File: config.mk
export PLATFORM = ihp-sg13g2
export DESIGN_NAME = note_sequencer
export DESIGN_NICKNAME = d
export VERILOG_FILES = /design/src/rtl/soundgen_pkg.sv /design/src/rtl/note_period_lut.sv /design/src/rtl/note_sequencer.sv
export SDC_FILE = /design/constraint.sdc
export NUM_CORES = 1
export LEC_CHECK = 0
export ABC_AREA = 1
export CELL_PAD_IN_SITES_DETAIL_PLACEMENT = 2
export CELL_PAD_IN_SITES_GLOBAL_PLACEMENT = 2
export CORE_MARGIN = 20
export CORE_UTILIZATION = 44
export DETAILED_ROUTE_END_ITERATION = 8
export DONT_BUFFER_PORTS = 1
export PLACE_DENSITY = 0.9
export REMOVE_ABC_BUFFERS = 1
export SLEW_MARGIN = 30
export SYNTH_ARGS = -nofsm -noshare
export SYNTH_HDL_FRONTEND = slang
export SYNTH_SLANG_ARGS = --single-unit
File: constraint.sdc
create_clock -name clk -period 4.1 [get_ports clk]
set_input_delay 0.205 -clock clk [delete_from_list [all_inputs] [get_ports clk]]
set_output_delay 0.205 -clock clk [all_outputs]
set_load 0.02 [all_outputs]
File: src/rtl/soundgen_pkg.sv
`default_nettype none
// ============================================================================
//  Module      : soundgen_pkg
//  Description : Shared types and constant tables for the tt_um_soundgen
//                melody sequencer: FSM state encoding, song table entry
//                format, the melody itself and the pitch -> period table.
//  Macros      : none (SEQ_LOOP_EN is consumed by note_sequencer)
//  Revision    : 1.0 - initial release
// ============================================================================
package soundgen_pkg;

    // Sequencer states
    typedef enum logic [1:0] {
        IDLE = 2'd0,
        LOAD = 2'd1,
        PLAY = 2'd2
    } seq_state_e;

    // One song table entry, packed as {pitch[3:0], dur[3:0]}.
    // pitch 0 is a rest; dur is the slot length in beats minus one.
    typedef struct packed {
        logic [3:0] pitch;
        logic [3:0] dur;
    } note_t;

    // Melody, played from index 0 upwards.
    localparam note_t SONG_ROM [16] = '{
        '{4'd5,  4'd0},
        '{4'd0,  4'd1},
        '{4'd8,  4'd0},
        '{4'd12, 4'd1},
        '{4'd10, 4'd0},
        '{4'd8,  4'd0},
        '{4'd5,  4'd1},
        '{4'd0,  4'd0},
        '{4'd3,  4'd0},
        '{4'd5,  4'd0},
        '{4'd6,  4'd1},
        '{4'd0,  4'd0},
        '{4'd8,  4'd0},
        '{4'd6,  4'd0},
        '{4'd5,  4'd0},
        '{4'd1,  4'd3}
    };

    // Half-period counts at a 10 MHz clock, C4 upwards. Entry 0 (rest) is 0.
    localparam logic [15:0] PERIOD_LUT [16] = '{
        16'd0,
        16'd19111, 16'd17026, 16'd15168, 16'd14317, 16'd12755,
        16'd11364, 16'd10124, 16'd9556,  16'd8513,  16'd7584,
        16'd7159,  16'd6378,  16'd5682,  16'd5062,  16'd4778
    };

endpackage : soundgen_pkg
`default_nettype wire

File: src/rtl/note_period_lut.sv
`default_nettype none
// ============================================================================
//  Module      : note_period_lut
//  Description : Combinational pitch index -> tone half-period lookup.
//  Ports       : pitch_i  [3:0]          pitch index (0 = rest)
//                period_o [PERIOD_W-1:0] half-period count, 0 for a rest
//  Revision    : 1.0 - initial release
// ============================================================================
module note_period_lut
    import soundgen_pkg::*;
#(
    parameter int PERIOD_W = 16
) (
    input  logic [3:0]          pitch_i,
    output logic [PERIOD_W-1:0] period_o
);

    assign period_o = PERIOD_W'(PERIOD_LUT[pitch_i]);

endmodule : note_period_lut
`default_nettype wire

File: src/rtl/note_sequencer.sv
`default_nettype none
// ============================================================================
//  Module      : note_sequencer
//  Description : Plays the fixed melody in soundgen_pkg::SONG_ROM by driving
//                the tone generator. Each step loads a pitch period, sounds
//                it, then leaves GAP_CYCLES of silence at the end of its slot.
//  Macros      : SEQ_LOOP_EN - when defined the melody repeats forever and
//                done never pulses; otherwise playback stops after the last
//                step with a one-cycle done pulse.
//  Ports       : clk, rst_n          clock, async active-low reset
//                start, stop         control pulses (stop has priority)
//                busy, done          status
//                tone_en             tone generator gate
//                tone_period         half-period count, 0 when silent/idle
//                tone_strobe         pulse on every period reload
//                note_idx [3:0]      step currently playing
//  Revision    : 1.0 - initial release
// ============================================================================
module note_sequencer
    import soundgen_pkg::*;
#(
    parameter int BEAT_DIV   = 1250000,
    parameter int GAP_CYCLES = 250000,
    parameter int SONG_LEN   = 16,
    parameter int PERIOD_W   = 16
) (
    input  logic                clk,
    input  logic                rst_n,
    input  logic                start,
    input  logic                stop,
    output logic                busy,
    output logic                done,
    output logic                tone_en,
    output logic [PERIOD_W-1:0] tone_period,
    output logic                tone_strobe,
    output logic [3:0]          note_idx
);

    localparam int         SLOT_W   = $clog2(16 * BEAT_DIV);
    localparam logic [1:0] S_IDLE   = IDLE;
    localparam logic [1:0] S_LOAD   = LOAD;
    localparam logic [1:0] S_PLAY   = PLAY;
    localparam logic [3:0] LAST_STEP = 4'(SONG_LEN - 1);

    logic [1:0]          state_q,       state_d;
    logic [3:0]          step_q,        step_d;
    logic [SLOT_W-1:0]   slot_cnt_q,    slot_cnt_d;
    logic                busy_q,        busy_d;
    logic                done_q,        done_d;
    logic                tone_en_q,     tone_en_d;
    logic [PERIOD_W-1:0] tone_period_q, tone_period_d;
    logic                tone_strobe_q, tone_strobe_d;
    logic [3:0]          note_idx_q,    note_idx_d;

    note_t               w_note;
    logic [PERIOD_W-1:0] w_period;
    logic [31:0]         w_slot_len;
    logic                w_slot_end;
    logic                w_sound;

    // The step index is stable for a whole slot, so the table entry can be
    // read combinationally in both LOAD and PLAY.
    assign w_note = SONG_ROM[step_q];

    note_period_lut #(
        .PERIOD_W (PERIOD_W)
    ) u_lut (
        .pitch_i  (w_note.pitch),
        .period_o (w_period)
    );

    // slot_cnt_q is 0 during LOAD, so it equals the slot cycle index.
    // tone_en is registered: deciding at index k makes it visible at k+1,
    // giving exactly SLOT-GAP_CYCLES sounding cycles from index 1.
    assign w_slot_len = (32'(w_note.dur) + 32'd1) * 32'(BEAT_DIV);
    assign w_slot_end = (32'(slot_cnt_q) == (w_slot_len - 32'd1));
    assign w_sound    = (w_note.pitch != 4'd0) &&
                        (32'(slot_cnt_q) < (w_slot_len - 32'(GAP_CYCLES)));

    always_comb begin
        state_d       = state_q;
        step_d        = step_q;
        slot_cnt_d    = slot_cnt_q;
        busy_d        = busy_q;
        done_d        = 1'b0;
        tone_en_d     = tone_en_q;
        tone_period_d = tone_period_q;
        tone_strobe_d = 1'b0;
        note_idx_d    = note_idx_q;

        case (state_q)
            S_IDLE: begin
                if (start && !stop) begin
                    state_d    = S_LOAD;
                    step_d     = 4'd0;
                    slot_cnt_d = '0;
                    busy_d     = 1'b1;
                end
            end

            S_LOAD: begin
                state_d       = S_PLAY;
                slot_cnt_d    = SLOT_W'(1);
                tone_period_d = w_period;
                tone_strobe_d = 1'b1;
                note_idx_d    = step_q;
                tone_en_d     = w_sound;
            end

            S_PLAY: begin
                tone_en_d = w_sound;
                if (w_slot_end) begin
                    if (step_q != LAST_STEP) begin
                        step_d     = 4'(step_q + 4'd1);
                        state_d    = S_LOAD;
                        slot_cnt_d = '0;
                    end else begin
`ifdef SEQ_LOOP_EN
                        step_d     = 4'd0;
                        state_d    = S_LOAD;
                        slot_cnt_d = '0;
`else
                        state_d       = S_IDLE;
                        busy_d        = 1'b0;
                        done_d        = 1'b1;
                        tone_en_d     = 1'b0;
                        tone_period_d = '0;
`endif
                    end
                end else begin
                    slot_cnt_d = slot_cnt_q + SLOT_W'(1);
                end
            end

            default: begin
                state_d = S_IDLE;
            end
        endcase

        // Abort overrides everything above, including a coincident start.
        if (stop && (state_q != S_IDLE)) begin
            state_d       = S_IDLE;
            slot_cnt_d    = '0;
            busy_d        = 1'b0;
            done_d        = 1'b0;
            tone_en_d     = 1'b0;
            tone_period_d = '0;
            tone_strobe_d = 1'b0;
        end
    end

    always_ff @(posedge clk or negedge rst_n) begin
        if (!rst_n) begin
            state_q       <= S_IDLE;
            step_q        <= 4'd0;
            slot_cnt_q    <= '0;
            busy_q        <= 1'b0;
            done_q        <= 1'b0;
            tone_en_q     <= 1'b0;
            tone_period_q <= '0;
            tone_strobe_q <= 1'b0;
            note_idx_q    <= 4'd0;
        end else begin
            state_q       <= state_d;
            step_q        <= step_d;
            slot_cnt_q    <= slot_cnt_d;
            busy_q        <= busy_d;
            done_q        <= done_d;
            tone_en_q     <= tone_en_d;
            tone_period_q <= tone_period_d;
            tone_strobe_q <= tone_strobe_d;
            note_idx_q    <= note_idx_d;
        end
    end

    assign busy        = busy_q;
    assign done        = done_q;
    assign tone_en     = tone_en_q;
    assign tone_period = tone_period_q;
    assign tone_strobe = tone_strobe_q;
    assign note_idx    = note_idx_q;

endmodule : note_sequencer
`default_nettype wire

---- Word-level counts from Yosys, hierarchy flattened ----
Memories as Yosys holds them, arrays and structs flattened.
Cells that the tools add are included.
storage, ports and cells
  ROM bits ................................ 384
  logic and storage cells ................. 86
  latch bits .............................. 0
  output and inout port bits .............. 24
  memory bits (writable) .................. 0
  memories ................................ 2
  bits in registers ....................... 55
memories
  name             depth  width  read ports  clocked after memory_dff  wr ports  RTL line               source
  (no name shown)  16     16     1           0                         0         note_period_lut.sv:18  assign period_o = PERIOD_W'(PERIOD_LUT[pitch_i]);
  (no name shown)  16     8      1           0                         0         note_sequencer.sv:63   assign w_note = SONG_ROM[step_q];
cells by class
  multiply operators ...................... 1
  equality and inequality tests ........... 11
  add/sub/neg operators ................... 5
  div/mod/pow operators ................... 0
  muxes and demuxes ....................... 37
  bitwise operators ....................... 2
  reduce and logical (&&, ||, !) cells .... 16
  shift-type cells ........................ 0
  order comparisons ....................... 3
operator list
  kind                      number
  $mux W25                  4
  $mux W16                  5
  $pmux W25 S3              1
  $eq A25 B32 Y1            1
  $lt A25 B32 Y1            1
  $pmux W16 S2              1
  $sub A26 B1 Y27 const B   1
  $sub A26 B18 Y27 const B  1
  $add A25 B1 Y25 const B   1
  $mul A5 B17 Y22 const B   1
  $mux W8                   2
  $mux W1                   14
  $mux W4                   3
  $ge A5 B5 Y1 const B      2
  $not A4 Y5                2
  $ne A3 B3 Y1 const B      3
  $ne A4 B4 Y1 const B      2
  $pmux W4 S2               1
  $reduce_and A4 Y1         2
  $reduce_bool A4 Y1        2
  $mux W2                   3
  $ne A2 B2 Y1 const B      3
  $pmux W2 S3               1
  $reduce_and A3 Y1         2
  11 further kinds          16

---- Logic depth before layout (Yosys ltp) ----
Gate-level depths: netlist of run 1.
  word-level depth ........................ 13
  gate-level depth with buffers ........... 24
  gate-level depth less buffers ........... 22

---- Cells and area by module ----
From an unflattened synthesis of run 1, not the netlist that was laid out.
second synthesis, totals
  cells, all modules ...................... 512
  area total of the unflattened synthesis .. 6,495.4 µm²
by module, submodules not included
  module           area each (µm²)  seq. area each (µm²)  instances  cells each
  note_sequencer   5,865.8          2,694.4               1          441
  note_period_lut  629.6            0.0                   1          71

---- Worst setup path before layout of run 1 ----
Ideal clock, no wire load.
  kind .................................... register -> register
  from .................................... reg step_q[3]
  to ...................................... reg tone_period_q[11], in the netlist tone_period[11]
  stages on the path, launching flop included .. 17
  period minus slack after synthesis ...... 1.724 ns
  arrival time ............................ 1.595 ns
  data required time ...................... 3.972 ns
  path slack .............................. 2.376 ns
  cells stage by stage .................... dfrbpq_1 > buf_8 > xnor2_1 > nand2_1 > nand2_2 > nand2_2 > buf_2 > xnor2_1 > nand4_1 > nor4_1 > nand3_1 > nand2_2 > buf_8 > nand3b_1 > buf_4 > buf_8 > o21ai_1
on the way
  cells in the longest elaborated chain, start to end .. 10
  elaborated cells on any way between the ends .. 18
ends and longest elaborated chain
  what                                                            RTL line                                     source
  start: declaration                                              note_sequencer.sv:46                         logic [3:0] step_q, step_d;
  start signal: assignment                                        note_sequencer.sv:165                        step_q <= step_d;
  $not A4 Y5 (implied by the code)                                note_sequencer.sv:63
  $mem_v2 Z16 W8                                                  --
  $mux W8 (implied by the code) (2 in a row)                      note_sequencer.sv:63
  $add A4 B1 Y5 or $not A4 Y5 (tied branches)                     note_sequencer.sv:75, note_period_lut.sv:18
  $mul A5 B17 Y22 or $mem_v2 Z16 W16 (tied branches)              --
  $sub A26 B1 Y27 or $mux W16 (tied branches)                     note_sequencer.sv:76, note_period_lut.sv:18
  $eq A25 B32 Y1 or $mux W16 (tied branches)                      note_sequencer.sv:76, note_period_lut.sv:18
  $ne A3 B3 Y1 (no source line) or $pmux W16 S2 (tied branches)   --
  $reduce_and A3 Y1 (no source line) or $mux W16 (tied branches)  --
  end signal: assignment                                          note_sequencer.sv:170                        tone_period_q <= tone_period_d;
  end: declaration                                                note_sequencer.sv:51                         logic [PERIOD_W-1:0] tone_period_q, tone_period_d;
Parallel ways exist; a longest one is shown, timed or not. The select of a mux whose other input is x is not followed.
A chain may end at the register's enable or synchronous reset.

---- Worst setup path in the final report of run 1 ----
  from .................................... reg step_q[0]
  to ...................................... reg tone_period_q[2], in the netlist tone_period[2]
The elaborated chain is that of the path after synthesis.

==> impl_metrics.env, run 1 <==
export IMPL_vias=2999
export IMPL_drt_iter0_drc=155
export IMPL_globalRoutemetal4Util_pct=0.176
export IMPL_grtUsageTotal_pct=7.27
export IMPL_path_depth=17
export IMPL_path_delay_family="simple AND/OR/NAND/NOR gates"
export IMPL_fin_crit_ns=2.97
export IMPL_nWellTaps=0
export IMPL_place_congestion=0.478
export IMPL_path_class="reg2reg"
export IMPL_hold_buffers=0
export IMPL_use_metal2_pct=19.6
export IMPL_r2r_slack_ns=1.13
export IMPL_vias_per_cell=6.46
export IMPL_critical_path_max_stage_delay_ns=0.29
export IMPL_seq_power_share_pct=60.4
export IMPL_synthDistinctLibCells=32
export IMPL_synth_xor_area_share_pct=5.29
export IMPL_synth_compound_area_share_pct=12.6
export IMPL_p_sw_uw=521
export IMPL_root_buffer="buf_4"
export IMPL_seq_area_um2=2650
export IMPL_grt_overflow_total=0
export IMPL_die_area_um2=25500
export IMPL_start_util_pct=46.5
export IMPL_drv_fanout=0
export IMPL_metal3_usage_pct=10.4
export IMPL_pre_cts_ws_ns=1.16
export IMPL_synth_top_area_share_pct=41.9
export IMPL_clock_sinks=54
export IMPL_cp_max_fo=8
export IMPL_grt_max_degree=55
export IMPL_syn_area_um2=6310
export IMPL_finalSetupTns_ns=0
export IMPL_hp_class="in2reg"
export IMPL_tritoncts="done"
export IMPL_critPathRequiredTime_ns=4.20
export IMPL_grt_pass1_wl_um=21600
export IMPL_grt_busiest_layer="Metal2"
export IMPL_netlist_top_cell_by_area="dfrbpq_1"
export IMPL_setup_ws_ns=1.13
export IMPL_rsz0062_at_grt="false"
export IMPL_drc_errors=0
export IMPL_final_cell_mix="nand2_1, dfrbpq_1, o21ai_1"
export IMPL_r2r_start="step_q[0]"
export IMPL_crit_end="tone_period[2]"
export IMPL_finalHoldViolCount=0
export IMPL_wl_per_cell_um=29.3
export IMPL_crit_buf_inv=6
export IMPL_synth_comb_area_leader="simple AND/OR/NAND/NOR gates"
export IMPL_drtPass1Iterations=4
export IMPL_slowest_stage="nand3b_1"
export IMPL_synth_mux_area_share_pct=0
export IMPL_postCtsSetupBuffers=0
export IMPL_cts_clk_slew_worst_paths_ns=0.05
export IMPL_outcome="complete, no violations"
export IMPL_drive_above_1_share_pct=10.1
export IMPL_leakage_uw=0.463
export IMPL_multi_input_area_um2=3060
export IMPL_synthCells=461
export IMPL_setup_viol=0
export IMPL_clock_skew_ns=0.0133
export IMPL_p_total_uw=1610
export IMPL_antenna_found_initial=0
export IMPL_die_w_um=160
export IMPL_pwr_density_cell_nw_per_um2=259
export IMPL_cp_arrival_ns=3.07
export IMPL_ys_ff_latch=54
export IMPL_clock_path_buffers=2
export IMPL_ys_seq_area_share_pct=41.9
export IMPL_start_kind="register"
export IMPL_cts_buffers_inserted=9
export IMPL_core_rowCount=30
export IMPL_drv_slew=0
export IMPL_post_cts_resized=0
export IMPL_wl_um=13600
export IMPL_tightest_slew_ns=0.425
export IMPL_end_kind="register"
export IMPL_critical_path_most_common_cell="buf_1"
export IMPL_max_freq_ghz=0.336
export IMPL_path_cells="nand2_2 -> nor2_2 -> nand2_2 -> inv_4 -> buf_1 -> nor2_2 -> a21oi_2 -> nand4_1 -> nor3_1 -> nand3_1 -> nand2_2 -> nand3b_1 -> buf_1 -> buf_1 -> buf_1 -> buf_1 -> o21ai_1"
export IMPL_pwr_share_comb_pct=26.9
export IMPL_n_fill_cell=930
export IMPL_cp_startpoint="step_q[0]"
export IMPL_switching_share_pct=32.3
export IMPL_peakVddDrop_mv=4.42
export IMPL_insertedDiodeCount=0
export IMPL_synth_area_leaders="dfrbpq_1, nand2_1, o21ai_1"
export IMPL_area_delta_synth_final_pct=-1.04
export IMPL_final_common_cell="nand2_1"
export IMPL_hold_ws_ns=0.0507
export IMPL_ys_warn_count=1
export IMPL_core_um2=13600
export IMPL_postRouteAntennaNets=0
export IMPL_cap_violations=0
export IMPL_ios=28
export IMPL_clkLatencyLatePin_ns=0.24
export IMPL_pwr_share_clk_pct=12.6
export IMPL_synth_avg_cell_area_um2=13.7
export IMPL_portBuffers=0
export IMPL_nets=468
export IMPL_timing_rr_end="tone_period[2]"
export IMPL_slew_limit_headroom_pct=83.1
export IMPL_post_route_period_util_pct=72.5
export IMPL_cts_max_level=3
export IMPL_reg2regPathDepth=17
export IMPL_place_hpwl_um=10400
export IMPL_p_int_uw=1090
export IMPL_die_h_um=160
export IMPL_synthSimpleGateAreaFrac_pct=30.6
export IMPL_grt_pass1_vias=3202
## worst min-delay path by stage
| stage | cells past startpoint | slack (ns) | endpoint | start |
|---|---|---|---|---|
| after floorplan | 2 | 0.28 | slot_cnt_q[7] | slot_cnt_q[7] |
| after global placement | 2 | 0.29 | slot_cnt_q[7] | slot_cnt_q[7] |
| after detailed placement | 2 | 0.29 | slot_cnt_q[7] | slot_cnt_q[7] |
| after CTS | 1 | 0.05 | tone_strobe | stop |
| after global routing | 1 | 0.05 | tone_strobe | stop |
| final | 1 | 0.05 | tone_strobe | stop |
## flip-flops by register name, indices dropped and copies added, names as in the netlist
register / count
tone_strobe: 1
busy: 1
tone_en: 1
note_idx: 4
state_q: 2
tone_period: 15
step_q: 4
slot_cnt_q: 25
done: 1
## synth_stat cells, drive strengths merged
| master | instances |
|---|---|
| nand4 | 7 |
| and2 | 2 |
| nand2b | 4 |
| nand3 | 18 |
| o21ai | 48 |
| xor2 | 1 |
| nor3 | 10 |
| tielo | 1 |
| nor2b | 10 |
| a22oi | 5 |
| xnor2 | 22 |
| inv | 50 |
| a21oi | 22 |
| nor4 | 6 |
| a221oi | 2 |
| a21o | 5 |
| buf | 21 |
| nand3b | 5 |
| nand2 | 128 |
| dfrbpq | 54 |
| nor2 | 40 |
## logic make-up after synthesis
group	after synthesis
DFF	54
AOI/OAI and AO/OA	82
and+or+nand+nor	230
xor gates and xnor gates	23
other	1
buffers and inverters	71
## worst reg2reg max path: stages, from the launching register on
cell      delay [ns]
dfrbpq_1        0.28
nand2_2         0.11
nor2_2          0.09
nand2_2         0.17
inv_4           0.08
buf_1           0.20
nor2_2          0.17
a21oi_2         0.11
nand4_1         0.18
nor3_1          0.13
nand3_1         0.18
nand2_2         0.08
nand3b_1        0.29
buf_1           0.20
buf_1           0.14
buf_1           0.14
buf_1           0.16
o21ai_1         0.13
## power groups by stage
stage	clock network, uW	registers, uW	logic (uW)
2_1_floorplan	0	966	301
3_3_place_gp	0	991	412
3_5_place_dp	0	994	431
4_1_cts	209	982	436
5_1_grt	226	989	492
6_report	204	975	435
## routing by layer
metal   routed length, um  vias up  share of wire, %
Metal2               7560     1432                56
Metal5                  0        -                 0
Metal4                350        0               2.6
Metal1                  -     1532                 -
Metal3               5700       35                42
## stage by stage
| step | utilization [%] | cells | instance area (um^2) |
|---|---|---|---|
| CTS | 46.1 | 464 | 6240 |
| detailed placement | 45.0 | 453 | 6100 |
| floorplan | - | 440 | 6010 |
| finish | 46.1 | 464 | 6240 |
| global route | 46.1 | 464 | 6240 |
| global placement | 45.0 | 453 | 6100 |
## area by class of cell
class                           instances  share of cell area (%)
Multi-Input combinational cell        335                    49.0
Tie cell                                1                   0.116
Sequential cell                        54                    42.4
Clock inverter                          2                   0.174
Timing Repair Buffer                   13                    1.51
Inverter                               50                    4.74
Clock buffer                            9                    2.09
Power figures use the tool's default switching activity.
==> run 2: changes to the inputs <==
- CORE_UTILIZATION: 44 -> 37
- PLACE_DENSITY: 0.9 -> 0.81
- clock period: 4.1 -> 2.6 ns (I/O delays scaled with it)
==> run 2 against run 1 <==
Against the previous run:
- the run now ends with negative hold slack unresolved
- worst setup slack worse by 0.85 ns
- cell area grew 1.4%
- die area rose by 14%
- utilization is 7.0 points lower
- non-clock buffer count up 10
- clock power increased by 56%
- critical path type unchanged
- largest cell class unchanged
- largest power group unchanged
- highest routed layer unchanged
==> impl_metrics.env, run 2 (synthesized netlist as in run 1, its figures left out) <==
export IMPL_die_area_um2=29100
export IMPL_clock_sinks=54
export IMPL_critical_path_max_stage_delay_ns=0.29
export IMPL_clock_skew_ns=0.00873
export IMPL_critPathRequiredTime_ns=2.71
export IMPL_antenna_found_initial=0
export IMPL_final_cell_mix="nand2_1, dfrbpq_1, o21ai_1"
export IMPL_setup_viol=0
export IMPL_finalHoldViolCount=11
export IMPL_final_cell_area_um2=6330
export IMPL_slowest_stage="dfrbpq_1"
export IMPL_place_hpwl_um=10800
export IMPL_core_um2=16200
export IMPL_n_fill_cell=1150
export IMPL_cts_buffers_inserted=9
export IMPL_nWellTaps=0
export IMPL_pwr_density_cell_nw_per_um2=406
export IMPL_violations="negative hold slack"
export IMPL_wl_per_cell_um=29.7
export IMPL_postRouteAntennaNets=0
export IMPL_pwr_share_comb_pct=27.8
export IMPL_start_util_pct=38.9
export IMPL_switching_share_pct=32.2
export IMPL_vias=3053
export IMPL_grt_max_degree=55
export IMPL_cts_max_level=3
export IMPL_die_w_um=171
export IMPL_largest_reg_flops=25
export IMPL_grt_pass1_wl_um=22900
export IMPL_hp_class="in2async"
export IMPL_drc_errors=0
export IMPL_largest_register="slot_cnt_q"
export IMPL_leakage_uw=0.624
export IMPL_pwr_share_clk_pct=12.4
export IMPL_final_core_util_pct=39.0
export IMPL_ios=28
export IMPL_finalSetupTns_ns=0
export IMPL_peakVddDrop_mv=4.62
export IMPL_start_kind="register"
export IMPL_wl_um=14100
export IMPL_hold_ws_ns=-0.00352
export IMPL_die_h_um=171
export IMPL_cts_clk_slew_worst_paths_ns=0.06
export IMPL_path_class="reg2reg"
export IMPL_rsz0062_at_grt="false"
export IMPL_cp_arrival_ns=2.44
export IMPL_drt_iter0_drc=97
export IMPL_setup_ws_ns=0.272
export IMPL_end_kind="register"
export IMPL_final_common_cell="nand2_1"
export IMPL_max_freq_ghz=0.430
export IMPL_seq_power_share_pct=59.8
export IMPL_insertedDiodeCount=0
export IMPL_drtPass1Iterations=4
export IMPL_place_congestion=0.460
export IMPL_fin_crit_ns=2.33
export IMPL_pre_cts_ws_ns=0.237
export IMPL_post_route_period_util_pct=89.5
export IMPL_clkLatencyLatePin_ns=0.24
export IMPL_cp_max_fo=8
export IMPL_drive_above_1_share_pct=10.8
export IMPL_grt_overflow_total=0
export IMPL_place_area_um2=6150
export IMPL_grtUsageTotal_pct=6.91
export IMPL_outcome="finished, violations left"
export IMPL_path_cells="nand2_2 -> nor2_2 -> nand2_2 -> inv_4 -> nor2_2 -> a21oi_2 -> nand4_1 -> nor3_1 -> nand3_1 -> o21ai_1 -> buf_1 -> buf_1 -> nand2_1 -> o21ai_1"
export IMPL_p_int_uw=1740
export IMPL_area_delta_synth_final_pct=0.374
export IMPL_tritoncts="done"
export IMPL_slew_limit_headroom_pct=85.1
export IMPL_drv_fanout=0
export IMPL_p_sw_uw=829
export IMPL_vias_per_cell=6.44
export IMPL_grt_pass1_vias=3359
export IMPL_drv_slew=0
export IMPL_nets=478
export IMPL_clock_path_buffers=2
export IMPL_root_buffer="buf_4"
export IMPL_core_rowCount=33
export IMPL_cap_violations=0
export IMPL_portBuffers=0
export IMPL_tightest_slew_ns=0.375
==> run 2: worst paths after layout <==
kind | startpoint | endpoint | slack (ns) | cells after the start
max reg2reg | step_q[0] | slot_cnt_q[10] | 0.27 | 14
min in group clk | start | busy | 0.06 | 2
max in group asynchronous | rst_n | step_q[0] | 2.56 | 0
min | rst_n | slot_cnt_q[20] | -0.004 | 0
max | step_q[0] | slot_cnt_q[10] | 0.27 | 14
min reg2reg | slot_cnt_q[7] | slot_cnt_q[7] | 0.31 | 2
==> run 2: cell type report <==
cell class                 instances  area [um^2]  share of cell area, %
sequential                        54         2650                   41.8
inverter                          50          296                   4.67
tie                                1         7.26                  0.115
multi-input combinational        335         3060                   48.3
clock inverter                     2         10.9                  0.172
clock buffer                       9          131                   2.06
timing repair buffer              23          183                   2.89
==> run 2: repair_timing <==
action,4_1_cts,5_1_grt
hold endpoints to repair,1,0
resized for setup,0,1
hold buffers,1,0
setup buffers,0,3
endpoints found under the setup margin,0,6
==> run 2: power by group through the flow <==
stage	logic (uW)	registers [uW]	clock network (uW)
floorplan	474	1520	0
global placement	681	1560	0
detailed placement	708	1570	0
CTS	719	1550	334
global route	822	1560	362
finish	714	1540	319
==> run 2: per-stage QoR <==
step	hold WS (ns)	std cells	power (uW)
2_1_floorplan	0.203	440	2000
3_3_place_gp	0.246	459	2240
3_5_place_dp	0.251	459	2270
4_1_cts	0.0371	471	2600
5_1_grt	0.00775	474	2740
6_report	-0.00352	474	2570
==> run 2: routing by layer <==
layer | routed length (um) | track usage [%] | up-vias | share of wire, %
Metal1 | - | - | 1557 | -
Metal2 | 8060 | 18.4 | 1454 | 57
Metal3 | 5730 | 10.0 | 42 | 41
Metal4 | 294 | 0.158 | 0 | 2.1
Metal5 | 0 | 0 | - | 0
==> run 2: worst max-delay path: cells and delay by family, from the launching register on <==
kind / cells / cell delay [ns]
buf+inv: 3 / 0.49
simple gates: 8 / 1.09
flops: 1 / 0.29
compound gates: 3 / 0.32
==> run 3: changes to the inputs <==
- CORE_UTILIZATION: 37 -> 36
- PLACE_DENSITY: 0.81 -> 0.8
- SYNTH_HIERARCHICAL: unset -> 1
==> run 3 against run 2 <==
Against the previous run:
- the run now ends clean
- global-route usage down 0.20 points
- synthesized cell count up 11%
- largest power group unchanged
- hold slack gained 0.0041 ns
- wire length grew 6.8%
- critical path depth up 1
- via count up 11%
- clock skew decreased by 0.0032 ns
- cell count up 12%
- critical path type unchanged
- cell area up 5.3%
==> impl_metrics.env, run 3 <==
export IMPL_outcome="complete, no violations"
export IMPL_seq_power_share_pct=52.9
export IMPL_drv_fanout=0
export IMPL_start_kind="register"
export IMPL_critical_path_max_stage_delay_ns=0.30
export IMPL_slew_limit_headroom_pct=79.4
export IMPL_grt_pass1_vias=3602
export IMPL_p_int_uw=1890
export IMPL_finalSetupTns_ns=0
export IMPL_final_cell_area_um2=6670
export IMPL_cp_max_fo=8
export IMPL_max_freq_ghz=0.432
export IMPL_netlist_top_cell_by_area="dfrbpq_1"
export IMPL_start_util_pct=37.7
export IMPL_synthCells=512
export IMPL_die_area_um2=30400
export IMPL_synth_area_leaders="dfrbpq_1, nand2_1, nor2_1"
export IMPL_portBuffers=0
export IMPL_cap_violations=0
export IMPL_pwr_share_comb_pct=36.2
export IMPL_clock_path_buffers=2
export IMPL_grtUsageTotal_pct=6.70
export IMPL_area_delta_synth_final_pct=2.65
export IMPL_place_congestion=0.461
export IMPL_final_cells=532
export IMPL_drive_above_1_share_pct=8.27
export IMPL_syn_area_um2=6500
export IMPL_timing_rr_end="tone_period[14]"
export IMPL_path_cells="inv_4 -> nand3_1 -> nand3_1 -> nand2_2 -> buf_1 -> xnor2_1 -> nand2_1 -> nor2_1 -> nand3_1 -> or2_1 -> nand2_2 -> nand3b_1 -> buf_1 -> buf_1 -> o21ai_1"
export IMPL_seq_area_um2=2690
export IMPL_drtPass1Iterations=4
export IMPL_cp_startpoint="step_q[0]"
export IMPL_nWellTaps=0
export IMPL_synth_top_area_share_pct=41.5
export IMPL_reg2regPathDepth=15
export IMPL_core_um2=17200
export IMPL_place_area_um2=6520
export IMPL_postCtsSetupBuffers=0
export IMPL_drt_metal2_wl_um=8640
export IMPL_p_sw_uw=1080
export IMPL_switching_share_pct=36.4
export IMPL_pwr_share_clk_pct=10.9
export IMPL_cts_clk_slew_worst_paths_ns=0.06
export IMPL_synth_most_common_cell="nand2_1"
export IMPL_nets=537
export IMPL_wl_per_cell_um=28.3
export IMPL_ys_flop_type="dfrbpq_1"
export IMPL_hp_class="in2async"
export IMPL_path_delay_family="simple AND/OR/NAND/NOR gates"
export IMPL_largest_reg_flops=25
export IMPL_vias_per_cell=6.39
export IMPL_grt_pass1_wl_um=23800
export IMPL_clock_skew_ns=0.00553
export IMPL_peakVddDrop_mv=22.6
export IMPL_drt_iter0_drc=133
export IMPL_n_fill_cell=1255
export IMPL_die_w_um=174
export IMPL_clkLatencyLatePin_ns=0.24
export IMPL_end_kind="register"
export IMPL_setup_viol=0
export IMPL_clock_sinks=55
export IMPL_r2r_slack_ns=0.29
export IMPL_ios=28
export IMPL_slowest_stage="dfrbpq_1"
export IMPL_drc_errors=0
export IMPL_pwr_density_cell_nw_per_um2=445
export IMPL_root_buffer="buf_4"
export IMPL_multi_input_area_um2=3310
export IMPL_synth_avg_cell_area_um2=12.7
export IMPL_cp_arrival_ns=2.42
export IMPL_path_class="reg2reg"
export IMPL_place_inst=521
export IMPL_largest_register="slot_cnt_q"
export IMPL_vias=3398
export IMPL_ys_top_cells_by_count="nand2_1, nor2_1, dfrbpq_1"
export IMPL_ys_warn_count=4
export IMPL_leakage_uw=0.659
export IMPL_critPathRequiredTime_ns=2.71
export IMPL_r2r_start="step_q[0]"
export IMPL_crit_buf_inv=4
export IMPL_die_h_um=174
export IMPL_drv_slew=0
export IMPL_ys_seq_area_share_pct=41.5
export IMPL_rsz0062_at_grt="false"
export IMPL_wl_metal3_um=6150
export IMPL_cts_max_level=3
export IMPL_insertedDiodeCount=0
export IMPL_antenna_found_initial=0
export IMPL_postRouteAntennaNets=0
export IMPL_grt_max_degree=56
export IMPL_wl_um=15100
export IMPL_final_common_cell="nand2_1"
export IMPL_grt_overflow_total=0
export IMPL_post_route_period_util_pct=89.0
export IMPL_tightest_slew_ns=0.518
export IMPL_final_cell_mix="nand2_1, nor2_1, dfrbpq_1"
export IMPL_finalHoldViolCount=0
export IMPL_fin_crit_ns=2.31
export IMPL_ys_ff_latch=55
export IMPL_place_hpwl_um=11800
export IMPL_cts_buffers_inserted=9
export IMPL_wl_metal4_um=265
export IMPL_core_rowCount=34
export IMPL_synthDistinctLibCells=33
export IMPL_tritoncts="done"
-- run 3: cell types whose count changed after synthesis, moves of 8 or more --
cell	previous run	this run
a21oi_1	20	41
inv_1	41	53
nand2_1	113	130
nand3_1	18	26
nor2_1	31	56
xnor2_1	22	7
-- run 3: cells by family after synthesis --
kind of cell,synth area share (%)
buffers and inverters,7.49
xor gates and xnor gates,1.79
other,0.112
DFF,41.5
AOI/OAI and AO/OA,13.1
and+or+nand+nor,36.1
-- run 3: worst max-delay path by stage --
stage,to,slack [ns],cells past startpoint
CTS,tone_period[14],0.28,15
finish,tone_period[14],0.29,15
global placement,tone_period[12],0.41,15
floorplan,tone_period[0],0.38,12
detailed placement,tone_period[14],0.32,15
global route,tone_period[14],0.06,16
-- run 3: final cells by class --
class,count,area share [%]
multi-input cells,384,49.6
flip-flops and latches,55,40.4
clock inverters,1,0.0816
inverters,60,5.31
repair buffers,22,2.53
clock buffers,9,1.96
tie cells,1,0.109
-- run 3: per-stage QoR --
stage          power, uW  worst slack [ns]  hold slack (ns)  util, %
3_5_place_dp        2670             0.321            0.220     37.9
3_3_place_gp        2620             0.409            0.215     37.9
6_report            2970             0.287         0.000547     38.7
2_1_floorplan       2310             0.379            0.203        -
4_1_cts             3000             0.278           0.0350     38.7
5_1_grt             3170            0.0648           0.0212     38.7
-- run 3: metal layers --
metal | global-route usage [%] | vias up | share of wire, %
Metal5 | 0 | - | 0
Metal2 | 17.9 | 1620 | 57
Metal4 | 0 | 0 | 1.8
Metal1 | - | 1739 | -
Metal3 | 9.91 | 39 | 41
-- run 3: what timing repair did --
item	in CTS	in global routing
hold endpoints to repair	1	0
setup endpoints to repair	0	0
hold buffers	1	0
gates resized for setup	0	0
-- run 3: power by group through the flow --
stage,clock network (uW),logic (uW),registers [uW]
2_1_floorplan,0,758,1550
3_3_place_gp,0,1020,1600
3_5_place_dp,0,1070,1600
4_1_cts,334,1080,1580
5_1_grt,366,1220,1590
6_report,324,1070,1570
